This run uses the IHP SG13G2 PDK with a modified .lib file. The gates' delay, capacitance and power values were changed, so the results differ from those of the original IHP SG13G2. The other PDK files (.lef, .gds, wire RC) are unchanged.

`src/rtl/par_bus_pkg.sv`:
```
// Parameter-bus shared definitions: sync byte, receiver states and
// width helpers used by every addressed parameter sink.
package par_bus_pkg;

  localparam logic [7:0] SYNC = 8'hA5;

  typedef enum logic [1:0] {
    IDLE,
    GET_ADDR,
    GET_DATA,
    GET_CSUM
  } state_e;

  function automatic int par_w(input int max_val);
    return (max_val < 1) ? 1 : $clog2(max_val + 1);
  endfunction

  function automatic int addr_w(input int max_addr);
    return (max_addr < 1) ? 1 : $clog2(max_addr + 1);
  endfunction

endpackage

```
`src/rtl/par_frame_rx_timeout.sv`:
```
// Loadable inter-byte gap counter; expired flags the last idle cycle
// of the allowed gap while the receiver is mid-frame.
module byte_timeout #(
  parameter int CLK_MHZ    = 100,
  parameter int TIMEOUT_US = 1000
) (
  input  logic clk,
  input  logic rst_n,
  input  logic load,
  input  logic run,
  output logic expired
);

  localparam int N  = CLK_MHZ * TIMEOUT_US;
  localparam int CW = (N > 1) ? $clog2(N) : 1;
  localparam logic [CW-1:0] LOAD_V = CW'(N - 1);

  logic [CW-1:0] cnt_q, cnt_d;

  always_comb begin
    cnt_d = cnt_q;
    if (load)
      cnt_d = LOAD_V;
    else if (run && cnt_q != '0)
      cnt_d = cnt_q - CW'(1);
  end

  always_ff @(posedge clk or negedge rst_n) begin
    if (!rst_n) cnt_q <= '0;
    else        cnt_q <= cnt_d;
  end

  // A byte arriving in the expiry cycle takes priority.
  assign expired = run && !load && (cnt_q == '0);

endmodule

```
`src/rtl/par_frame_rx.sv`:
```
// Parameter-frame receiver: SYNC, A, D, C=(A+D) mod 256.
// Accepted frames drive a one-cycle en with held addr/pw_par.
module par_frame_rx
  import par_bus_pkg::*;
#(
  parameter int CLK_MHZ     = 100,
  parameter int PAR_MAX_VAL = 255,
  parameter int ADDR_MAX    = 4,
  parameter int TIMEOUT_US  = 1000
) (
  input  logic                           clk,
  input  logic                           rst_n,
  input  logic [7:0]                     rx_data,
  input  logic                           rx_valid,
  output logic [par_w(PAR_MAX_VAL)-1:0]  pw_par,
  output logic [addr_w(ADDR_MAX)-1:0]    addr,
  output logic                           en,
  output logic                           frame_err
);

  localparam int PW = par_w(PAR_MAX_VAL);
  localparam int AW = addr_w(ADDR_MAX);
  localparam logic [7:0] AMAX = 8'(ADDR_MAX);
  localparam logic [7:0] DMAX = 8'(PAR_MAX_VAL);

  state_e        state_q, state_d;
  logic [7:0]    a_q, a_d;
  logic [7:0]    d_q, d_d;
  logic [PW-1:0] pw_q, pw_d;
  logic [AW-1:0] addr_q, addr_d;
  logic          en_q, en_d;
  logic          err_q, err_d;
  logic          expired;
  logic [7:0]    csum;
  logic          ok;

  byte_timeout #(
    .CLK_MHZ   (CLK_MHZ),
    .TIMEOUT_US(TIMEOUT_US)
  ) u_tmo (
    .clk    (clk),
    .rst_n  (rst_n),
    .load   (rx_valid),
    .run    (state_q != IDLE),
    .expired(expired)
  );

  assign csum = a_q + d_q;
  assign ok   = (rx_data == csum) && (a_q <= AMAX) && (d_q <= DMAX);

  always_comb begin
    state_d = state_q;
    a_d     = a_q;
    d_d     = d_q;
    pw_d    = pw_q;
    addr_d  = addr_q;
    en_d    = 1'b0;
    err_d   = 1'b0;
    unique case (state_q)
      IDLE: begin
        if (rx_valid && rx_data == SYNC)
          state_d = GET_ADDR;
      end
      GET_ADDR: begin
        if (rx_valid) begin
          a_d     = rx_data;
          state_d = GET_DATA;
        end else if (expired) begin
          state_d = IDLE;
          err_d   = 1'b1;
        end
      end
      GET_DATA: begin
        if (rx_valid) begin
          d_d     = rx_data;
          state_d = GET_CSUM;
        end else if (expired) begin
          state_d = IDLE;
          err_d   = 1'b1;
        end
      end
      GET_CSUM: begin
        if (rx_valid) begin
          state_d = IDLE;
          if (ok) begin
            en_d   = 1'b1;
            pw_d   = d_q[PW-1:0];
            addr_d = a_q[AW-1:0];
          end else begin
            err_d  = 1'b1;
          end
        end else if (expired) begin
          state_d = IDLE;
          err_d   = 1'b1;
        end
      end
      default: state_d = IDLE;
    endcase
  end

  always_ff @(posedge clk or negedge rst_n) begin
    if (!rst_n) begin
      state_q <= IDLE;
      a_q     <= '0;
      d_q     <= '0;
      pw_q    <= '0;
      addr_q  <= '0;
      en_q    <= 1'b0;
      err_q   <= 1'b0;
    end else begin
      state_q <= state_d;
      a_q     <= a_d;
      d_q     <= d_d;
      pw_q    <= pw_d;
      addr_q  <= addr_d;
      en_q    <= en_d;
      err_q   <= err_d;
    end
  end

  assign pw_par    = pw_q;
  assign addr      = addr_q;
  assign en        = en_q;
  assign frame_err = err_q;

endmodule

```
`config.mk`:
```
export PLATFORM = ihp-sg13g2
export DESIGN_NAME = par_frame_rx
export DESIGN_NICKNAME = d
export VERILOG_FILES = /design/src/rtl/par_bus_pkg.sv /design/src/rtl/par_frame_rx_timeout.sv /design/src/rtl/par_frame_rx.sv
export SDC_FILE = /design/constraint.sdc
export NUM_CORES = 1
export LEC_CHECK = 0
export BUFFER_PORTS_ARGS = -buffer_cell sg13g2_buf_2
export CAP_MARGIN = 20
export CORE_ASPECT_RATIO = 0.9
export CORE_MARGIN = 22
export CORE_UTILIZATION = 61
export CTS_BUF_LIST = sg13g2_buf_4 sg13g2_buf_8
export DETAILED_ROUTE_END_ITERATION = 6
export LIB_FILES = /design/modified/sg13g2_stdcell_typ_1p20V_25C.lib
export PLACE_DENSITY = 0.83
export SLEW_MARGIN = 20
export SYNTH_ARGS = -nofsm -noshare
export SYNTH_HDL_FRONTEND = slang
export SYNTH_HIERARCHICAL = 1
export SYNTH_SLANG_ARGS = --single-unit
export TNS_END_PERCENT = 1
```
`constraint.sdc`:
```
create_clock -name clk -period 2.4 [get_ports clk]
set_clock_uncertainty 0.2 [all_clocks]
set_input_delay 0.12 -clock clk [delete_from_list [all_inputs] [get_ports clk]]
set_output_delay 0.12 -clock clk [all_outputs]
set_load 0.01 [all_outputs]
```
`ihp-sg13g2_excerpts/config.mk`:
```
# From ihp-sg13g2/config.mk (excerpt)
# The design's config.mk overrides what is set with ?=.
export DONT_USE_CELLS += \
sg13g2_lgcp_1 \
sg13g2_sighold \
sg13g2_slgcp_1 \
sg13g2_dfrbp_2
export IO_PLACER_V ?= Metal2
export IO_PLACER_H ?= Metal3
export CORE_MARGIN ?= 17.5
export PLACE_DENSITY ?= 0.65
export MIN_ROUTING_LAYER    ?= Metal2
export MAX_ROUTING_LAYER    ?= Metal5
```
`ihp-sg13g2_excerpts/tech.lef`:
```
# From ihp-sg13g2/lef/sg13g2_tech.lef (excerpt)
LAYER Metal2
  TYPE ROUTING ;
  DIRECTION VERTICAL ;
  PITCH 0.48 ;
  WIDTH 0.20 ;
END Metal2
LAYER Metal3
  TYPE ROUTING ;
  DIRECTION HORIZONTAL ;
  PITCH 0.42 ;
  WIDTH 0.20 ;
END Metal3
LAYER Metal4
  TYPE ROUTING ;
  DIRECTION VERTICAL ;
  PITCH 0.48 ;
  WIDTH 0.20 ;
END Metal4
LAYER Metal5
  TYPE ROUTING ;
  DIRECTION HORIZONTAL ;
  PITCH 0.42 ;
  WIDTH 0.20 ;
END Metal5
# From ihp-sg13g2/lef/sg13g2_stdcell.lef (excerpt)
SITE CoreSite
  CLASS CORE ;
  SIZE 0.48 BY 3.78 ;
END CoreSite
```
`ihp-sg13g2_excerpts/setRC.tcl`:
```
# From ihp-sg13g2/setRC.tcl (excerpt)
# kohm/um and pF/um, for estimates until the routed wires are extracted.
set_layer_rc -layer Metal2 -resistance 2.53519E-03 -capacitance 1.69121E-04
set_layer_rc -layer Metal3 -resistance 1.54329E-03 -capacitance 1.82832E-04
set_layer_rc -layer Metal4 -resistance 6.31424E-04 -capacitance 1.66454E-04
set_layer_rc -layer Metal5 -resistance 6.84051E-04 -capacitance 8.57431E-05
set_wire_rc -signal -resistance 2.07259E-03 -capacitance 1.73072E-04
set_wire_rc -clock -resistance 2.48603E-03 -capacitance 1.44812E-04
```
`ihp-sg13g2_excerpts/modified/cells.lib`:
```
/* modified .lib: these are not the original PDK's values */
/* An excerpt, not the whole library; the values are the modified ones that the flow read. It holds,
   for a selection of cell families, the type with the most instances after synthesis of the first
   run. It also covers part of the worst setup path after synthesis of the first run. Delay tables
   are given for some arcs of that path, cut to the rows and columns near its slews and loads. Where
   several tables fit an arc's edges, the slowest sets its delay; tables that set no delay on this
   path are left out. The other tables are samples, cut to their first index points. Other cells,
   attributes and tables are omitted. */
/* /design/modified/sg13g2_stdcell_typ_1p20V_25C.lib (modified) */
library (sg13g2_stdcell_typ_1p20V_25C) {
  delay_model : table_lookup;
  capacitive_load_unit (1,pf);
  leakage_power_unit : "1pW";
  time_unit : "1ns";
  voltage_unit : "1V";
  nom_voltage : 1.2;
  power_lut_template (POWER_7x7ds1) {
    variable_1 : input_transition_time;
    variable_2 : total_output_net_capacitance;
  }
  lu_table_template (TIMING_DELAY_7x7ds1) {
    variable_1 : input_net_transition;
    variable_2 : total_output_net_capacitance;
  }
  power_lut_template (passive_POWER_7x1ds1) {
    variable_1 : input_transition_time;
  }
  cell (sg13g2_a21oi_1) {
    area : 9.072;
    cell_leakage_power : 207.203;
    pin (Y) {
      direction : "output";
      function : "!((A1*A2)+B1)";
      timing () {
        related_pin : "A1";
        timing_sense : negative_unate;
        timing_type : combinational;
        cell_rise (TIMING_DELAY_7x7ds1) {
          index_1 ("0.0186, 0.0966, 0.174");
          index_2 ("0.001, 0.0234");
          values ( \
            "0.0516012, 0.196573", \
            "0.0799126, 0.232278", \
            "0.0954103, 0.262297" \
          );
        }
      }
    }
    pin (A1) {
      direction : "input";
      capacitance : 0.00232072;
    }
    pin (A2) {
      direction : "input";
      capacitance : 0.00234811;
    }
    pin (B1) {
      direction : "input";
      capacitance : 0.00221628;
    }
  }
  cell (sg13g2_and2_1) {
    area : 9.072;
    cell_leakage_power : 176.141;
    pin (X) {
      direction : "output";
      function : "(A*B)";
    }
    pin (A) {
      direction : "input";
      capacitance : 0.0019832;
    }
    pin (B) {
      direction : "input";
      capacitance : 0.00197817;
    }
  }
  cell (sg13g2_and4_1) {
    area : 14.5152;
    pin (X) {
      direction : "output";
      function : "(A*B*C*D)";
      timing () {
        related_pin : "D";
        timing_sense : positive_unate;
        timing_type : combinational;
        cell_rise (TIMING_DELAY_7x7ds1) {
          index_1 ("0.0186, 0.0966");
          index_2 ("0.001, 0.0234");
          values ( \
            "0.174586, 0.278144", \
            "0.209524, 0.31356" \
          );
        }
      }
    }
    pin (A) {
      direction : "input";
      capacitance : 0.00184842;
    }
    pin (B) {
      direction : "input";
      capacitance : 0.00194672;
    }
    pin (C) {
      direction : "input";
      capacitance : 0.00194313;
    }
    pin (D) {
      direction : "input";
      capacitance : 0.00194934;
    }
  }
  cell (sg13g2_buf_4) {
    area : 14.5152;
    cell_leakage_power : 317.113;
    pin (X) {
      direction : "output";
      function : "A";
    }
    pin (A) {
      direction : "input";
      capacitance : 0.00288768;
    }
  }
  cell (sg13g2_buf_8) {
    area : 23.5872;
    pin (X) {
      direction : "output";
      function : "A";
      timing () {
        related_pin : "A";
        timing_sense : positive_unate;
        timing_type : combinational;
        cell_rise (TIMING_DELAY_7x7ds1) {
          index_1 ("0.0186, 0.0966, 0.174, 0.3294");
          index_2 ("0.001, 0.1872");
          values ( \
            "0.0614574, 0.141582", \
            "0.103046, 0.184465", \
            "0.130104, 0.213682", \
            "0.169228, 0.257716" \
          );
        }
      }
    }
    pin (A) {
      direction : "input";
      capacitance : 0.00668131;
    }
  }
  cell (sg13g2_dfrbpq_1) {
    area : 48.9888;
    cell_leakage_power : 561.568;
    pin (Q) {
      direction : "output";
      function : "IQ";
      timing () {
        related_pin : "CLK";
        timing_sense : non_unate;
        timing_type : rising_edge;
        cell_rise (TIMING_DELAY_7x7ds1) {
          index_1 ("0.0186, 0.0966");
          index_2 ("0.001, 0.0234, 0.039");
          values ( \
            "0.193827, 0.274729, 0.328441", \
            "0.240415, 0.32203, 0.375886" \
          );
        }
      }
    }
    pin (CLK) {
      direction : "input";
      capacitance : 0.00274198;
      internal_power () {
        rise_power (passive_POWER_7x1ds1) {
          index_1 ("0.0186, 0.0966");
          values ( \
            "0.0125934, 0.012153" \
          );
        }
      }
    }
    pin (D) {
      direction : "input";
      capacitance : 0.00140542;
    }
    pin (RESET_B) {
      direction : "input";
      capacitance : 0.00503579;
    }
    ff (IQ,IQN) {
      clear : "RESET_B'";
      clocked_on : "CLK";
      next_state : "D";
    }
  }
  cell (sg13g2_inv_1) {
    area : 5.4432;
    cell_leakage_power : 114.036;
    pin (Y) {
      direction : "output";
      function : "!(A)";
      timing () {
        related_pin : "A";
        timing_sense : negative_unate;
        timing_type : combinational;
        cell_rise (TIMING_DELAY_7x7ds1) {
          index_1 ("0.0186, 0.0966");
          index_2 ("0.001, 0.0234, 0.039");
          values ( \
            "0.0217986, 0.0899907, 0.135825", \
            "0.0422234, 0.135022, 0.182683" \
          );
        }
      }
    }
    pin (A) {
      direction : "input";
      capacitance : 0.00266673;
    }
  }
  cell (sg13g2_mux2_1) {
    area : 18.144;
    cell_leakage_power : 246.339;
    pin (X) {
      direction : "output";
      function : "(!S*A0)+(S*A1)";
      timing () {
        related_pin : "S";
        timing_sense : negative_unate;
        timing_type : combinational;
        when : "(A0 * !A1)";
        cell_fall (TIMING_DELAY_7x7ds1) {
          index_1 ("0.0186, 0.0966, 0.174");
          index_2 ("0.001, 0.0234, 0.039");
          values ( \
            "0.173259, 0.255855, 0.301014", \
            "0.21499, 0.297496, 0.342807", \
            "0.241582, 0.323941, 0.369439" \
          );
        }
      }
      internal_power () {
        related_pin : "S";
        rise_power (POWER_7x7ds1) {
          index_1 ("0.0186, 0.0966");
          index_2 ("0.001, 0.0234, 0.039");
          values ( \
            "0.00998445, 0.0104031, 0.0104334", \
            "0.00988397, 0.0102814, 0.0103456" \
          );
        }
      }
    }
    pin (A0) {
      direction : "input";
      capacitance : 0.00236347;
    }
    pin (A1) {
      direction : "input";
      capacitance : 0.00245192;
    }
    pin (S) {
      direction : "input";
      capacitance : 0.00429276;
    }
  }
  cell (sg13g2_nand2_1) {
    area : 7.2576;
    cell_leakage_power : 95.8698;
    pin (Y) {
      direction : "output";
      function : "!(A*B)";
    }
    pin (A) {
      direction : "input";
      capacitance : 0.00245304;
    }
    pin (B) {
      direction : "input";
      capacitance : 0.0025314;
    }
  }
  cell (sg13g2_nand4_1) {
    area : 10.8864;
    pin (Y) {
      direction : "output";
      function : "!(A*B*C*D)";
      timing () {
        related_pin : "B";
        timing_sense : negative_unate;
        timing_type : combinational;
        cell_fall (TIMING_DELAY_7x7ds1) {
          index_1 ("0.0186, 0.0966, 0.174");
          index_2 ("0.001, 0.0234");
          values ( \
            "0.101137, 0.353861", \
            "0.137888, 0.399339", \
            "0.164061, 0.442465" \
          );
        }
      }
    }
    pin (A) {
      direction : "input";
      capacitance : 0.00244038;
    }
    pin (B) {
      direction : "input";
      capacitance : 0.00255879;
    }
    pin (C) {
      direction : "input";
      capacitance : 0.00257471;
    }
    pin (D) {
      direction : "input";
      capacitance : 0.00254944;
    }
  }
  cell (sg13g2_nor2_1) {
    area : 7.2576;
    cell_leakage_power : 89.5574;
    pin (Y) {
      direction : "output";
      function : "!(A+B)";
    }
    pin (A) {
      direction : "input";
      capacitance : 0.00276702;
    }
    pin (B) {
      direction : "input";
      capacitance : 0.00265634;
    }
  }
  cell (sg13g2_nor4_2) {
    area : 21.7728;
    pin (Y) {
      direction : "output";
      function : "!(A+B+C+D)";
      timing () {
        related_pin : "A";
        timing_sense : negative_unate;
        timing_type : combinational;
        cell_rise (TIMING_DELAY_7x7ds1) {
          index_1 ("0.174, 0.3294");
          index_2 ("0.001, 0.0468");
          values ( \
            "0.119585, 0.33669", \
            "0.137231, 0.36346" \
          );
        }
      }
    }
    pin (A) {
      direction : "input";
      capacitance : 0.00524058;
    }
    pin (B) {
      direction : "input";
      capacitance : 0.00520262;
    }
    pin (C) {
      direction : "input";
      capacitance : 0.00516157;
    }
    pin (D) {
      direction : "input";
      capacitance : 0.00503591;
    }
  }
  cell (sg13g2_o21ai_1) {
    area : 9.072;
    cell_leakage_power : 134.238;
    pin (Y) {
      direction : "output";
      function : "!((A1+A2)*B1)";
      timing () {
        related_pin : "A1";
        timing_sense : negative_unate;
        timing_type : combinational;
        cell_rise (TIMING_DELAY_7x7ds1) {
          index_1 ("0.0186, 0.0966, 0.174");
          index_2 ("0.001, 0.0234, 0.039");
          values ( \
            "0.0815466, 0.272825, 0.4038", \
            "0.116325, 0.312359, 0.44368", \
            "0.138938, 0.346193, 0.477995" \
          );
        }
      }
    }
    pin (A1) {
      direction : "input";
      capacitance : 0.00333783;
    }
    pin (A2) {
      direction : "input";
      capacitance : 0.00330719;
    }
    pin (B1) {
      direction : "input";
      capacitance : 0.00317753;
    }
  }
  cell (sg13g2_or2_1) {
    area : 9.072;
    cell_leakage_power : 176.938;
    pin (X) {
      direction : "output";
      function : "(A+B)";
    }
    pin (A) {
      direction : "input";
      capacitance : 0.00281437;
    }
    pin (B) {
      direction : "input";
      capacitance : 0.00261872;
    }
  }
  cell (sg13g2_or3_1) {
    area : 12.7008;
    pin (X) {
      direction : "output";
      function : "(A+B+C)";
      timing () {
        related_pin : "B";
        timing_sense : positive_unate;
        timing_type : combinational;
        cell_rise (TIMING_DELAY_7x7ds1) {
          index_1 ("0.174, 0.3294");
          index_2 ("0.001, 0.0234");
          values ( \
            "0.127791, 0.197093", \
            "0.165496, 0.237155" \
          );
        }
      }
    }
    pin (A) {
      direction : "input";
      capacitance : 0.00295742;
    }
    pin (B) {
      direction : "input";
      capacitance : 0.0028815;
    }
    pin (C) {
      direction : "input";
      capacitance : 0.00273951;
    }
  }
  cell (sg13g2_xnor2_1) {
    area : 14.5152;
    cell_leakage_power : 196.715;
    pin (Y) {
      direction : "output";
      function : "!(A^B)";
      timing () {
        related_pin : "B";
        timing_sense : positive_unate;
        timing_type : combinational;
        when : "A";
        cell_rise (TIMING_DELAY_7x7ds1) {
          index_1 ("0.0186, 0.0966, 0.174");
          index_2 ("0.001, 0.0234, 0.039, 0.0648");
          values ( \
            "0.0837284, 0.165922, 0.218576, 0.306093", \
            "0.123407, 0.207454, 0.260598, 0.348124", \
            "0.149665, 0.234812, 0.28821, 0.375781" \
          );
        }
      }
      timing () {
        related_pin : "B";
        timing_sense : non_unate;
        timing_type : combinational;
        cell_rise (TIMING_DELAY_7x7ds1) {
          index_1 ("0.0186, 0.0966");
          index_2 ("0.001, 0.0234, 0.039, 0.0648");
          values ( \
            "0.0579822, 0.221658, 0.332387, 0.515194", \
            "0.0927901, 0.265954, 0.377039, 0.559992" \
          );
        }
      }
      internal_power () {
        related_pin : "B";
        rise_power (POWER_7x7ds1) {
          index_1 ("0.0186, 0.0966");
          index_2 ("0.001, 0.0234, 0.039");
          values ( \
            "0.00723874, 0.00720866, 0.00704443", \
            "0.0069319, 0.00707536, 0.0070405" \
          );
        }
      }
    }
    pin (A) {
      direction : "input";
      capacitance : 0.00449743;
    }
    pin (B) {
      direction : "input";
      capacitance : 0.00407065;
    }
  }
}
```
# results with the modified .lib
Word level (Yosys, flattened, before mapping) --
Index checks and enable logic that the tools add are counted.
Word-level totals: bits in registers 48, input bits 11, output and inout port bits 13, logic and storage cells 48
Cells by class: add/subtract/negate cells 2, order comparisons 1, equality and inequality tests 6, mux-type cells 16, reduce and logical (&&, ||, !) cells 15
Operators by type and width (count):
- two-way mux 17 bit | 2
- logical NOT 17 bit | 1
- nonzero test 17 bit | 1
- subtractor 17 x 1 -> 17 bit (second input constant) | 1
- two-way mux 2 bit | 5
- adder 8 bit | 1
- equality test 8 bit | 1
- equality test 8 bit (second input constant) | 1
- <= comparator 8 x 3 -> 1 bit (second input constant) | 1
- case mux 2 bit (4 select lines) | 1
- two-way mux 1 bit | 7
- logical AND 1 bit | 5
- equality test 2 bit (second input constant) | 2
- AND reduction 2 bit | 2
- nonzero test 2 bit | 2
- AND reduction 3 bit | 1
- equality test 2 x 1 -> 1 bit (second input constant) | 1
- logical NOT 2 bit | 1
- != test 2 bit (second input constant) | 1
- case mux 1 bit (2 select lines) | 1
- OR reduction 2 bit | 1
- logical NOT 1 bit | 1

Depth between registers and ports, before layout --
Gate-level depths: netlist of the first run.
word-level depth 6, mapped depth 9

By module --
Netlist of the first run, hierarchy kept.
By module, submodules not included:
- par_frame_rx | instances 1, cells each 168, area each 3176.9 um^2
- byte_timeout | instances 1, cells each 118, area each 1856.1 um^2

Least setup slack after synthesis of the first run --
No wires, ideal clock.
path kind reg-to-reg, from register d_q[6], to register pw_q[3] (netlist: pw_par[3]), library setup time 0.155 ns, arrival time 1.720 ns, data required time 2.045 ns, path slack 0.325 ns, stages on the path, launching flop included 10, path buffers 2, period minus slack after synthesis 2.075 ns, path through dfrbpq_1 buf_8 xnor2_1 xnor2_1 or3_1 and4_1 nand4_1 nor4_2 buf_8 mux2_1
Between the ends: word-level cells in the longest chain between the ends 4
Ends and longest elaborated chain:
- start, declared | line par_frame_rx.sv:28 | logic [7:0] d_q, d_d;
- start signal, assigned | line par_frame_rx.sv:105 | d_q <= '0;
- start signal, assigned | line par_frame_rx.sv:113 | d_q <= d_d;
- adder 8 bit | line par_frame_rx.sv:48 | assign csum = a_q + d_q;
- equality test 8 bit | line par_frame_rx.sv:49 | assign ok = (rx_data == csum) && (a_q <= AMAX) && (d_q <= DMAX);
- logical AND 1 bit | line par_frame_rx.sv:49
- AND reduction 3 bit (no line)
- end signal, assigned | line par_frame_rx.sv:114 | pw_q <= pw_d;
- end, declared | line par_frame_rx.sv:29 | logic [PW-1:0] pw_q, pw_d;
Every way passes these cells. A chain may end at the register's enable or synchronous reset.

Final worst setup path of the first run --
from register d_q[0], to register addr_q[0] (netlist: addr[0])
Between the ends: word-level cells in the longest chain between the ends 4
Ends and longest elaborated chain:
- adder 8 bit | line par_frame_rx.sv:48
- equality test 8 bit | line par_frame_rx.sv:49
- logical AND 1 bit | line par_frame_rx.sv:49
- AND reduction 3 bit (no line)
- end signal, assigned | line par_frame_rx.sv:115 | addr_q <= addr_d;
- end, declared | line par_frame_rx.sv:30 | logic [AW-1:0] addr_q, addr_d;
Every way passes these cells.

Use of the excerpt's cells after synthesis of the first run --
Instances and area:
- dfrbpq_1 | count 48, area of all instances 2351.5 um^2
- mux2_1 | count 26, area of all instances 471.7 um^2
- o21ai_1 | count 18, area of all instances 163.3 um^2
- xnor2_1 | count 17, area of all instances 246.8 um^2
- nand2_1 | count 17, area of all instances 123.4 um^2
- nor2_1 | count 15, area of all instances 108.9 um^2
- a21oi_1 | count 14, area of all instances 127.0 um^2
- inv_1 | count 12, area of all instances 65.3 um^2
- nand4_1 | count 11, area of all instances 119.8 um^2
- buf_4 | count 6, area of all instances 87.1 um^2
- and2_1 | count 6, area of all instances 54.4 um^2
- buf_8 | count 4, area of all instances 94.3 um^2
- or2_1 | count 4, area of all instances 36.3 um^2
- and4_1 | count 3, area of all instances 43.5 um^2
- nor4_2 | count 2, area of all instances 43.5 um^2
- or3_1 | count 1, area of all instances 12.7 um^2
- other types (17) | count 82, area of all instances 883.5 um^2
- all cells | count 286, area of all instances 5033.0 um^2

Slew, load and delay along the worst setup path after synthesis of the first run --
No wires, ideal clock.
Start of the path: path kind reg-to-reg, clock arrival at the launching flip-flop 0.0000 ns
Arcs:
- dfrbpq_1 | pins CLK to Q, edges rise to rise, input transition 0.0000 ns, output load 0.0068 pF, cell delay 0.2036 ns
- buf_8 | pins A to X, edges rise to rise, input transition 0.0488 ns, output load 0.0201 pF, cell delay 0.0859 ns
- xnor2_1 | pins B to Y, edges rise to rise, input transition 0.0275 ns, output load 0.0041 pF, cell delay 0.0996 ns
- xnor2_1 | pins B to Y, edges rise to rise, input transition 0.0872 ns, output load 0.0239 pF, cell delay 0.2642 ns
- or3_1 | pins B to X, edges rise to rise, input transition 0.2770 ns, output load 0.0020 pF, cell delay 0.1559 ns
- and4_1 | pins D to X, edges rise to rise, input transition 0.0294 ns, output load 0.0026 pF, cell delay 0.1870 ns
- nand4_1 | pins B to Y, edges rise to fall, input transition 0.0476 ns, output load 0.0108 pF, cell delay 0.2271 ns
- nor4_2 | pins A to Y, edges fall to rise, input transition 0.2199 ns, output load 0.0111 pF, cell delay 0.1734 ns
- buf_8 | pins A to X, edges rise to rise, input transition 0.1345 ns, output load 0.0433 pF, cell delay 0.1350 ns
- mux2_1 | pins S to X, edges rise to fall, input transition 0.0436 ns, output load 0.0014 pF, cell delay 0.1882 ns
End of the path: arrival time 1.7199 ns, data required time 2.0449 ns, path slack 0.3250 ns

# results with the modified .lib
==> run summary, run 1 <==
The routed design has 8470 um of wire. The wire length of the first global-routing pass was 14000 um; the maximum fanout count along the critical path was 8. The final cell utilization of the core is 69.5%, and the average detailed-routed wire length per instance is 24.9 um.

The number of placement rows was 22; the number of antenna violations at the first check in global routing was 0. Net switching is 25.0% of the power. For this run the aggregate overflow at the end of global routing stands at 0.

TritonCTS created 9 clock buffers. STA classifies the critical path startpoint as a register. The relative max-transition margin came out at 80.0%. The kind of path behind the tightest hold check is reg2reg. The via density per instance was 6.69.

The first detailed-routing pass took 4 iterations. The tools report the maximum clock insertion buffer count as 2. The internal portion of the total power is 0.00208 W.

For the via count of the first global-routing pass, the log shows 2369. Number of stages on the worst hold path: 2. The detailed router placed 2274 vias in this run. The tools report the end of the worst hold path as u_tmo/cnt_q[16]. The final critical-path share of the clock period is 95.4%, and the number of setup violations in the final report is 0.

The number of top-level pins came out at 24. At the pin with the least slew margin, the transition time is 501 ps. Cells with a size suffix above 1 make up 11.2% of the layout. Global routing used 6.67% of the available tracks.

The layout overhead on the synthesized area is 9.63%. The critical path startpoint is d_q[0]. The tools report the number of fill cells as 366.

The logs give 2400 um2 for the area occupied by multi-input gates and 0 ps for the sum of negative setup slack. The tools report the static power due to leakage as 267 nW. The tool flagged a number of max-cap violations equal to 0. The worst hold path begins at u_tmo/cnt_q[16]. The width of the die was 140 um; the peak clock frequency supported by timing was 0.437 GHz.

TritonCTS built the clock tree. The number of DRC violations after detailed routing is 0, and the clock-pin slew of the registers on the worst-case setup and hold paths is 50 ps. The run gives 0 as the number of max-fanout violations in the final report. For this design the ratio of total power to cell area is 501 nW/um2. In this run the critical register-to-register path is captured at addr[0]. The count of final hold-check violations came out at 0. In this run, flip-flops and latches consume 57.0% of the power. For the initial standard-cell utilization of the core, the log shows 63.4%.

The number of nets in the synthesized netlist is 297. The run finished with clean final reports. The die covers 18200 um2. The top flip-flop cell by instance count after synthesis was sg13g2_dfrbpq_1. Entering global routing, the biggest net connects 9 pins. The wire-length estimate of the detail-placed layout is 6440 um. For the count of synthesis-stage warnings from yosys, the log shows 4.

In the final design database the tool counted 353 nets. The synthesized area per cell was 17.6 um2; the clock sink total was 48. The analysis attributes to net switching a power of 0.000691 W. The worst register-to-register path has a setup slack of 110 ps.

The worst setup path is of the reg2reg kind. The most prevalent standard cell on the critical path is sg13g2_nand4_1. The die is 130 um tall. The later pin in the worst-skew pair is clocked with a latency of 250 ps. The number of DRC violations after detailed-routing iteration 0 was 114; the sequential cell area fraction in the yosys report was 46.7%. For the number of inserted diodes, the log shows 0. The clock tree synthesis step divided the H-tree into 3 levels. The origin of the critical flop-to-flop path was d_q[0]. The arrival time reported for the critical path endpoint is 2190 ps, and the number of distinct standard cells referenced by the synthesized netlist is 33. The tools report the final count of pins violating max slew as 0. The placeable core region was 7940 um2.

The clock root buffer is sg13g2_buf_4. The number of buffers added on ports came out at 23. STA puts the critical path data required time at 2300 ps. Across the VDD grid, the largest voltage drop is 3.64 mV. The critical path goes through nand3_1 -> a221oi_1 -> buf_1 -> o21ai_1 -> nand4_1 -> nand4_1 -> nor4_2 -> buf_4 -> mux2_2. For the sequential cell area, the log shows 2350 um2. Counting cells, the worst reg-to-reg path comes to 9. The flow inserted 0 tap cells. The synthesized area is 5030 um2. At the end of routability-driven placement, the weighted congestion stood at 0.515. Gate count of the mapped netlist: 286.

The worst setup path is captured at a register. The largest individual stage delay along the critical path comes from the cell sg13g2_dfrbpq_1. Setup repair after global routing left no endpoint under its margin. In this run the remaining antenna-violating nets after routing total 0. The largest single stage delay on the critical path is 300 ps. The synthesized design contains 48 register bits. The share of total power dissipated in the clock network is 12.5%. Minimum clock period after layout: 2290 ps. Combinational cells account for 30.6% of the total power.
==> routing by layer <==
| layer | vias to the layer above | share of wire, % | global-route usage [%] | routed length [um] |
|---|---|---|---|---|
| Metal1 | 1173 | - | - | - |
| Metal2 | 1036 | 50 | 16.4 | 4240 |
| Metal3 | 65 | 46 | 10.7 | 3900 |
| Metal4 | 0 | 3.9 | 0.203 | 334 |
| Metal5 | - | 0 | 0 | 0 |
==> cell usage in the layout, fill, tap and decap left out <==
cell,synthesis,layout
sg13g2_a21o_1,3,3
sg13g2_a21oi_1,14,14
sg13g2_a221oi_1,6,6
sg13g2_a22oi_1,3,3
sg13g2_and2_1,6,6
sg13g2_and3_1,4,4
sg13g2_and4_1,3,3
sg13g2_and4_2,1,1
sg13g2_buf_1,3,26
sg13g2_buf_2,2,23
sg13g2_buf_4,6,10
sg13g2_dfrbpq_1,48,48
sg13g2_dlygate4sd3_1,0,10
sg13g2_inv_1,12,12
sg13g2_mux2_1,26,26
sg13g2_mux2_2,1,1
sg13g2_nand2_1,17,17
sg13g2_nand2b_1,7,7
sg13g2_nand3_1,10,10
sg13g2_nand3b_1,2,2
sg13g2_nand4_1,11,11
sg13g2_nor2_1,15,15
sg13g2_nor2b_1,10,10
sg13g2_nor3_1,14,14
sg13g2_nor3_2,1,1
sg13g2_nor4_1,9,9
sg13g2_nor4_2,2,2
sg13g2_o21ai_1,18,18
sg13g2_or2_1,4,4
sg13g2_or3_1,1,1
sg13g2_or4_1,3,3
sg13g2_xnor2_1,17,17
sg13g2_xor2_1,3,3
==> power by group through the flow <==
stage | combinational [W] | clock, W | sequential [W]
after floorplan | 0.000693 | 0 | 0.00154
after global placement | 0.000778 | 0 | 0.00158
after detailed placement | 0.000800 | 0 | 0.00159
after CTS | 0.000827 | 0.000352 | 0.00157
after global routing | 0.000919 | 0.000373 | 0.00159
final | 0.000846 | 0.000345 | 0.00158
==> critical path: cells and delay by family, from the launching register on <==
kind	cells	cell delay, ps
buf+inv	2	330
simple gates	4	740
compound gates	2	330
mux	1	230
flops	1	300
==> through the flow <==
stage	total power, W	setup slack (ps)	hold slack (ps)	cell area (um2)	instances
after floorplan	0.00224	325	40.3	5030	286
after global placement	0.00236	97.0	161	5200	319
after detailed placement	0.00239	-51.9	163	5200	319
after CTS	0.00275	10.7	179	5500	339
after global routing	0.00289	6.10	194	5520	340
final	0.00277	111	174	5520	340
==> synth_stat cells (4+ instances only) <==
library cell	n	area, um2
sg13g2_a21oi_1	14	127
sg13g2_a221oi_1	6	87.1
sg13g2_and2_1	6	54.4
sg13g2_and3_1	4	50.8
sg13g2_buf_4	6	87.1
sg13g2_buf_8	4	94.3
sg13g2_dfrbpq_1	48	2350
sg13g2_inv_1	12	65.3
sg13g2_mux2_1	26	472
sg13g2_nand2_1	17	123
sg13g2_nand2b_1	7	63.5
sg13g2_nand3_1	10	90.7
sg13g2_nand4_1	11	120
sg13g2_nor2_1	15	109
sg13g2_nor2b_1	10	90.7
sg13g2_nor3_1	14	127
sg13g2_nor4_1	9	98.0
sg13g2_o21ai_1	18	163
sg13g2_or2_1	4	36.3
sg13g2_xnor2_1	17	247
==> cell families after synthesis <==
kind of cell | count (synthesis) | synth area share [%]
muxes | 27 | 9.77
buffers and inverters | 27 | 5.70
and+or+nand+nor | 120 | 23.1
xor gates and xnor gates | 20 | 5.77
AOI/OAI and AO/OA | 44 | 8.90
DFF | 48 | 46.7
==> worst max path at each step <==
stage          cells past startpoint        end
2_1_floorplan                      9  pw_par[3]
3_3_place_gp                       8    addr[0]
3_5_place_dp                       8    addr[0]
4_1_cts                            8    addr[0]
5_1_grt                            9    addr[0]
6_report                           9    addr[0]
==> area by class of cell <==
type	instances	area share (%)
flip-flops and latches	48	42.6
multi-input cells	211	43.4
clock buffers	9	2.37
inverters	12	1.18
repair buffers	60	10.4
==> repair_timing <==
item / 4_1_cts / 5_1_grt
gates resized for setup: 0 / 2
endpoints found under the setup margin: 8 / 11
hold buffers: 10 / 0
pin swaps: 1 / 3
setup buffers: 1 / 1
hold endpoints to repair: 21 / 0
==> flip-flops by register name (all words and copies together) (netlist names) <==
name	flops
d_q	8
u_tmo/cnt_q	17
en	1
state_q	2
pw_par	8
frame_err	1
addr	3
a_q	8
Note: power is estimated with default switching activity, not from simulation.
==> run 2: changes to the inputs <==
--- a/config.mk
+++ b/config.mk
@@ -17,6 +17,5 @@
 export SLEW_MARGIN = 20
 export SYNTH_ARGS = -nofsm -noshare
 export SYNTH_HDL_FRONTEND = slang
-export SYNTH_HIERARCHICAL = 1
 export SYNTH_SLANG_ARGS = --single-unit
 export TNS_END_PERCENT = 1
# results with the modified .lib
==> run summary, run 2 <==
The run finished with clean final reports. In the synthesized netlist the dominant register cell turns out to be sg13g2_dfrbpq_1. The placer congestion estimate is 0.506 (-1.8%), and the total die area is 18200 um2 (unchanged). Number of max-fanout violations in the final report: 0 (unchanged). The total routing resource utilization after global routing is 6.71% (+0.039 points). Clock sink total: 48 (unchanged). In the post-synthesis netlist, the biggest area contributors are sg13g2_dfrbpq_1, sg13g2_mux2_1, sg13g2_o21ai_1, sg13g2_xnor2_1, sg13g2_nor2_1.

The worst slack on hold paths is 82.3 ps (-91.7 ps). For the routed length on Metal2, the log shows 4270 um (+0.83%). The highest metal layer carrying signal wires in the routed design is Metal4.

Sequential cell area fraction in the yosys report: 46.7% (about the same). The number of setup violations in the final report was 0 (unchanged). The largest total area in the synthesized netlist belongs to sg13g2_dfrbpq_1. The leftover overflow at the end of global routing was 0 (unchanged); the maximum clock insertion buffer count was 2 (unchanged). The average detailed-routed wire length per instance is 24.8 um (-0.33%). The number of well-tap cells placed was 0 (unchanged). The worst setup path is captured at a register. Die boundary height: 130 um (unchanged). The number of antenna violations at the first check in global routing was 0 (unchanged). The library cell used most frequently in the layout, excluding fill and tap cells, is sg13g2_dfrbpq_1. The number of inserted diodes is 0 (unchanged), and the number of stages on the worst hold path is 3 (+1).

For the number of placement rows, the log shows 22 (unchanged). The tools report the static power due to leakage as 260 nW (-2.4%). In this run the worst setup path terminates at pw_par[7]. The gate count of the mapped netlist came out at 291 (+1.7%). By startpoint and endpoint, the worst setup path is classified as reg2reg.

The maximum fanout count along the critical path is 8 (unchanged), and the number of DRC violations after detailed-routing iteration 0 is 74 (-35%). The number of nets in the finished design was 354 (+0.28%). Final critical-path share of the clock period: 94.2% (-1.1 points). The actual transition at the worst max-transition pin was 443 ps (-57.8 ps). The sum of negative setup slack came out at 0 ps (unchanged). Wire length reported by the detailed router: 8460 um (about the same).

The insertion delay of the later-clocked pin in the worst-skew pair was 250 ps (about the same). Ranked by flip-flop count, first place goes to u_tmo.cnt_q. The number of buffers created by CTS is 9 (unchanged), and the Metal4 wire length is 241 um (-28%).

The total chip power was 0.00305 W (+10%). The most frequently used cell type in the post-synthesis netlist was sg13g2_dfrbpq_1. The wire length of the first global-routing pass is 13800 um (-1.1%).

The number of fill cells was 382 (+4.4%). The run gives 7940 um2 (unchanged) as the placeable core region. The final instance area is 5510 um2 (about the same). The worst hold path belongs to the class in2reg.

The critical path startpoint is a_q[0]. TritonCTS built the clock tree. For the area occupied by multi-input gates, the log shows 2480 um2 (+3.4%).

In the layout the commonest cells are sg13g2_dfrbpq_1, sg13g2_mux2_1, sg13g2_buf_1. The share of the synthesized area in the top cell type came out at 46.7% (about the same). The via density per instance was 6.42 (-4.1%); the clock-pin slew of the registers on the worst-case setup and hold paths was 50 ps (about the same). Layout overhead on the synthesized area: 9.52% (about the same). The worst endpoint required time is 2300 ps (about the same), and the synthesis-stage register bit count is 48 (unchanged). In this run the critical register-to-register path is launched from a_q[0]. The run gives 6480 um (+0.63%) as the detailed placement HPWL. The final cell utilization of the core was 69.4% (about the same). The Metal3 routed wirelength was 3950 um (+1.4%); the via count of the first global-routing pass was 2297 (-3.0%).

The peak clock frequency supported by timing was 0.442 GHz (+1.2%); the number of distinct standard cells referenced by the synthesized netlist was 30 (-9.1%). The number of top-level pins is 24 (unchanged), and the cell area after placement is 5230 um2 (+0.63%). Setup repair after global routing left no endpoint under its margin. The final count of pins violating max slew was 0 (unchanged); the largest net degree at the start of global routing was 9 (unchanged). Source of the worst hold timing path: rx_data[5]. The ratio of cells with drive above 1 in the final layout is 9.68% (-1.5 points), and the flip-flop count of the largest register, all copies and words added is 17 (unchanged). The worst IR drop on VDD is 4.81 mV (+32%). The tools report the reg2reg setup slack as 140 ps (+30 ps).

The sequential cell area was 2350 um2 (unchanged); the minimum clock period after layout was 2260 ps (-27.4 ps). The post-detailed-route count of antenna-violating nets is 0 (unchanged), and the initial standard-cell utilization of the core is 63.4% (unchanged). The count of final hold-check violations was 0 (unchanged). Count of synthesis-stage warnings from yosys: 1 (-3). The arrival time reported for the critical path endpoint came out at 2160 ps (-30 ps). The width of the die came out at 140 um (unchanged). Counting instances in the post-synthesis netlist gives the leading cell types as sg13g2_dfrbpq_1, sg13g2_mux2_1, sg13g2_nor2_1. STA classifies the critical path startpoint as a register. The number of DRC violations after detailed routing is 0 (unchanged).

The number of buffers added on ports works out to 23 (unchanged). The net count of the mapped netlist is 302 (+1.7%). The endpoint identified for the worst register-to-register timing path is pw_par[7]. The number of iterations in the first detailed-routing pass was 4 (unchanged); the number of cells on the worst reg-to-reg path was 8 (-1).

The total number of H-tree levels is 3 (unchanged). The run gives 2188 (-3.8%) as the total number of vias. The power density over the cells works out to 553 nW/um2 (+10%).

Relative max-transition margin: 82.3% (+2.3 points). CTS placed an instance of sg13g2_buf_4 at the clock tree root. The run gives 5030 um2 (unchanged) as the synthesized area. The total of max-cap violations is 0 (unchanged), and the synthesized area per cell is 17.3 um2 (-1.7%).
## run 2: repair_timing
| action | 4_1_cts | 5_1_grt |
|---|---|---|
| endpoints found under the setup margin | 0 | 11 |
| gates resized for setup | 0 | 1 |
| setup buffers | 0 | 2 |
| hold buffers | 8 | 0 |
| hold endpoints to repair | 18 | 0 |
## run 2: worst max-delay path, cell delays in order, from the launching register on
cell and delay, ps:
sg13g2_dfrbpq_1 320, sg13g2_a22oi_1 160, sg13g2_o21ai_1 210, sg13g2_nand4_1 270, sg13g2_nand4_1 150, sg13g2_and4_1 200
sg13g2_nand4_1 190, sg13g2_buf_1 200, sg13g2_mux2_1 200
## run 2: logic make-up after synthesis
group	Yosys count	share of synthesized area, %
flip-flops	48	46.7
multiplexers	30	10.8
XOR/XNOR	22	6.34
AO/OA/AOI/OAI	42	8.32
AND/OR/NAND/NOR	129	23.7
buffers and inverters	20	4.07
## run 2: area by class of cell
class / count / area share, %
Multi-Input combinational cell: 223 / 44.9
Sequential cell: 48 / 42.7
Timing Repair Buffer: 58 / 9.74
Clock buffer: 9 / 2.37
Inverter: 3 / 0.296
## run 2: per-layer routing
layer   track usage (%)  up-vias
Metal4                0        0
Metal1                -     1167
Metal2             16.1      980
Metal5                0        -
Metal3             11.2       41
## run 2: power breakdown
group	internal [W]	switching, W
Clock	0.000183	0.000161
Sequential	0.00147	0.000134
Combinational	0.000585	0.000517
Total	0.00223	0.000812
## run 2: worst min-delay path by stage
stage / endpoint / slack (ps)
floorplan: a_q[0] / 40
global placement: u_tmo.cnt_q[14] / 170
detailed placement: u_tmo.cnt_q[8] / 170
CTS: u_tmo.cnt_q[4] / 70
global route: a_q[5] / 80
finish: d_q[5] / 80
## run 2: stage by stage
| step | cells | setup slack (ps) |
|---|---|---|
| 6_report | 341 | 138 |
| 5_1_grt | 341 | 2.29 |
| 4_1_cts | 339 | 37.3 |
| 3_5_place_dp | 322 | 83.2 |
| 3_3_place_gp | 322 | 248 |
| 2_1_floorplan | 291 | 204 |
==> run 3: changes to the inputs <==
--- a/config.mk
+++ b/config.mk
@@ -5,7 +5,7 @@
 export SDC_FILE = /design/constraint.sdc
 export NUM_CORES = 1
 export LEC_CHECK = 0
-export BUFFER_PORTS_ARGS = -buffer_cell sg13g2_buf_2
+export BUFFER_PORTS_ARGS = -buffer_cell sg13g2_buf_1
 export CAP_MARGIN = 20
 export CORE_ASPECT_RATIO = 0.9
 export CORE_MARGIN = 22
==> constraint.sdc (replaced) <==
create_clock -name clk -period 2.5 [get_ports clk]
set_clock_uncertainty 0.2 [all_clocks]
set_input_delay 0.125 -clock clk [delete_from_list [all_inputs] [get_ports clk]]
set_output_delay 0.125 -clock clk [all_outputs]
set_load 0.01 [all_outputs]
# results with the modified .lib
==> run summary, run 3 (synthesized netlist as in run 2, its figures left out) <==
Sum of negative setup slack: 0 ps (unchanged). The maximum fanout count along the critical path came out at 8 (unchanged). The wire length of the first global-routing pass was 13900 um (+0.11%); the total number of H-tree levels was 3 (unchanged).

Leaving out fill and tap cells, the most frequent cell in the layout is sg13g2_dfrbpq_1. The logs give 9 (unchanged) for the largest net degree at the start of global routing and 48 (unchanged) for the clock sink total. The run gives 4 (unchanged) as the number of iterations in the first detailed-routing pass. Leaving out fill and tap cells, the most frequent cells in the layout are sg13g2_dfrbpq_1, sg13g2_buf_1, sg13g2_mux2_1. The power density over the cells came out at 538 nW/um2 (-2.6%).

The number of max-fanout violations in the final report is 0 (unchanged), and the final count of pins violating max slew is 0 (unchanged). The minimum clock period after layout was 2390 ps (+133 ps). The initial standard-cell utilization of the core is 63.4% (unchanged), and the width of the die is 140 um (unchanged). The count of buffer and inverter cells on the critical path works out to 1 (unchanged).

Total number of vias: 2213 (+1.1%). The maximum clock insertion buffer count was 2 (unchanged); the Metal2 demand-to-capacity share in global routing was 16.3% (+0.23 points). The register with the highest flop count was u_tmo.cnt_q.

The average detailed-routed wire length per instance was 25.1 um (+0.98%); the final critical-path share of the clock period was 95.8% (+1.6 points). TritonCTS built the clock tree. The largest stage delay on the critical path came out at 340 ps (+20 ps). The run gives 0 (unchanged) as the number of inserted diodes.

The clock-pin slew of the registers on the worst-case setup and hold paths was 50 ps (about the same); the relative max-transition margin was 84.7% (+2.4 points). Number of DRC violations after detailed-routing iteration 0: 83 (+12%). STA classifies the critical path endpoint as a register.

The detailed placement HPWL came out at 6580 um (+1.6%). Ratio of cells with drive above 1 in the final layout: 3.53% (-6.1 points). The run gives 2400 ps (+100 ps) as the worst endpoint required time. Worst-path cell with the longest stage delay: sg13g2_dfrbpq_1. The die boundary height was 130 um (unchanged). The total die area is 18200 um2 (unchanged). The logs give 0 (unchanged) for the total of max-cap violations and 2300 ps (+140 ps) for the arrival time reported for the critical path endpoint. The tools report the wire length reported by the detailed router as 8520 um (+0.69%).

Final cell utilization of the core: 68.7% (-0.69 points). The kind of path behind the tightest hold check was in2async. The number of buffers created by CTS is 9 (unchanged). The run finished with clean final reports. Leftover overflow at the end of global routing: 0 (unchanged).

The Metal4 demand-to-capacity share in global routing was 0% (unchanged). Flip-flop count of the largest register, all copies and words added: 17 (unchanged). Setup repair after global routing left no endpoint under its margin. The number of fill cells came out at 387 (+1.3%). The clock root buffer is sg13g2_buf_4. The number of top-level pins is 24 (unchanged). The tools report the count of final hold-check violations as 0 (unchanged).

The critical path class was reg2reg. The tools report the placeable core region as 7940 um2 (unchanged). The layout overhead on the synthesized area was 8.44%.

The cell type group with the largest total delay on the critical path is simple AND/OR/NAND/NOR gates. Metal2 is the most crowded layer. The number of buffers added on ports is 23 (unchanged), and the total routing resource utilization after global routing is 6.65% (-0.061 points).

The via density per instance is 6.51 (+1.4%). The run gives 0.515 (+1.7%) as the placer congestion estimate. The actual transition at the worst max-transition pin is 383 ps (-60.5 ps). The logs give 5.73 mV (+19%) for the worst IR drop on VDD and 22 (unchanged) for the number of placement rows. The logs give 0 (unchanged) for the post-detailed-route count of antenna-violating nets and 2350 (+2.3%) for the via count of the first global-routing pass. The number of DRC violations after detailed routing was 0 (unchanged). Number of nets in the finished design: 353 (-0.28%). The tools report the peak clock frequency supported by timing as 0.418 GHz (-5.6%). The Metal3 capacity usage during global routing came out at 10.9% (-0.39 points).

Traced cell by cell, the critical path runs through xor2_1 -> xor2_1 -> mux2_1 -> nor4_1 -> and4_1 -> nand4_1 -> buf_1 -> mux2_1. The insertion delay of the later-clocked pin in the worst-skew pair is 250 ps (about the same). The static power due to leakage is 265 nW (+1.7%). The number of well-tap cells placed was 0 (unchanged); the number of antenna violations at the first check in global routing was 0 (unchanged). The tools report the number of setup violations in the final report as 0 (unchanged). The sort of element at the start of the critical path was a register.
## run 3: cell types whose count changed in the layout (fill, tap and decap cells not counted)
cell and change:
sg13g2_buf_1 +21, sg13g2_dlygate4sd3_1 -1, sg13g2_buf_2 -21
## run 3: final timing paths
kind	from	to	slack (ps)	cells past startpoint
max in group asynchronous	rst_n	addr[0]	1440	4
worst max register to register	d_q[5]	pw_par[3]	110	8
worst max-delay path	d_q[5]	pw_par[3]	110	8
worst min-delay path	rst_n	u_tmo.cnt_q[2]	20	1
worst min register to register	u_tmo.cnt_q[8]	u_tmo.cnt_q[8]	190	2
min in group clk	rx_data[0]	d_q[0]	30	2
## run 3: where the power goes
| group | internal [W] | switching (W) |
|---|---|---|
| Sequential | 0.00141 | 0.000140 |
| Clock | 0.000176 | 0.000153 |
| Combinational | 0.000568 | 0.000492 |
## run 3: layout make-up
| class | instances | area [um2] | share of cell area (%) |
|---|---|---|---|
| Clock buffer | 9 | 131 | 2.39 |
| Multi-Input combinational cell | 223 | 2480 | 45.4 |
| Timing Repair Buffer | 57 | 483 | 8.84 |
| Sequential cell | 48 | 2350 | 43.1 |
| Inverter | 3 | 16.3 | 0.299 |
## run 3: routing by layer
layer / wire (um) / vias up
Metal5: 0 / -
Metal4: 248 / 0
Metal3: 3890 / 52
Metal2: 4380 / 1001
Metal1: - / 1160
## run 3: timing repair
item,in CTS,in global routing
endpoints found under the setup margin,0,11
hold buffers,6,1
hold endpoints to repair,12,1
setup buffers,0,4
resized for setup,0,1
## run 3: stage by stage
step           setup WS, ps  instance area, um2  hold slack, ps  power [W]  std cells
3_3_place_gp            255                5180             163    0.00253        320
5_1_grt                34.7                5460            5.92    0.00306        340
6_report                105                5460            21.0    0.00294        340
4_1_cts                 129                5410            3.09    0.00289        335
3_5_place_dp            153                5180             176    0.00256        320
2_1_floorplan           304                5030            45.3    0.00242        291
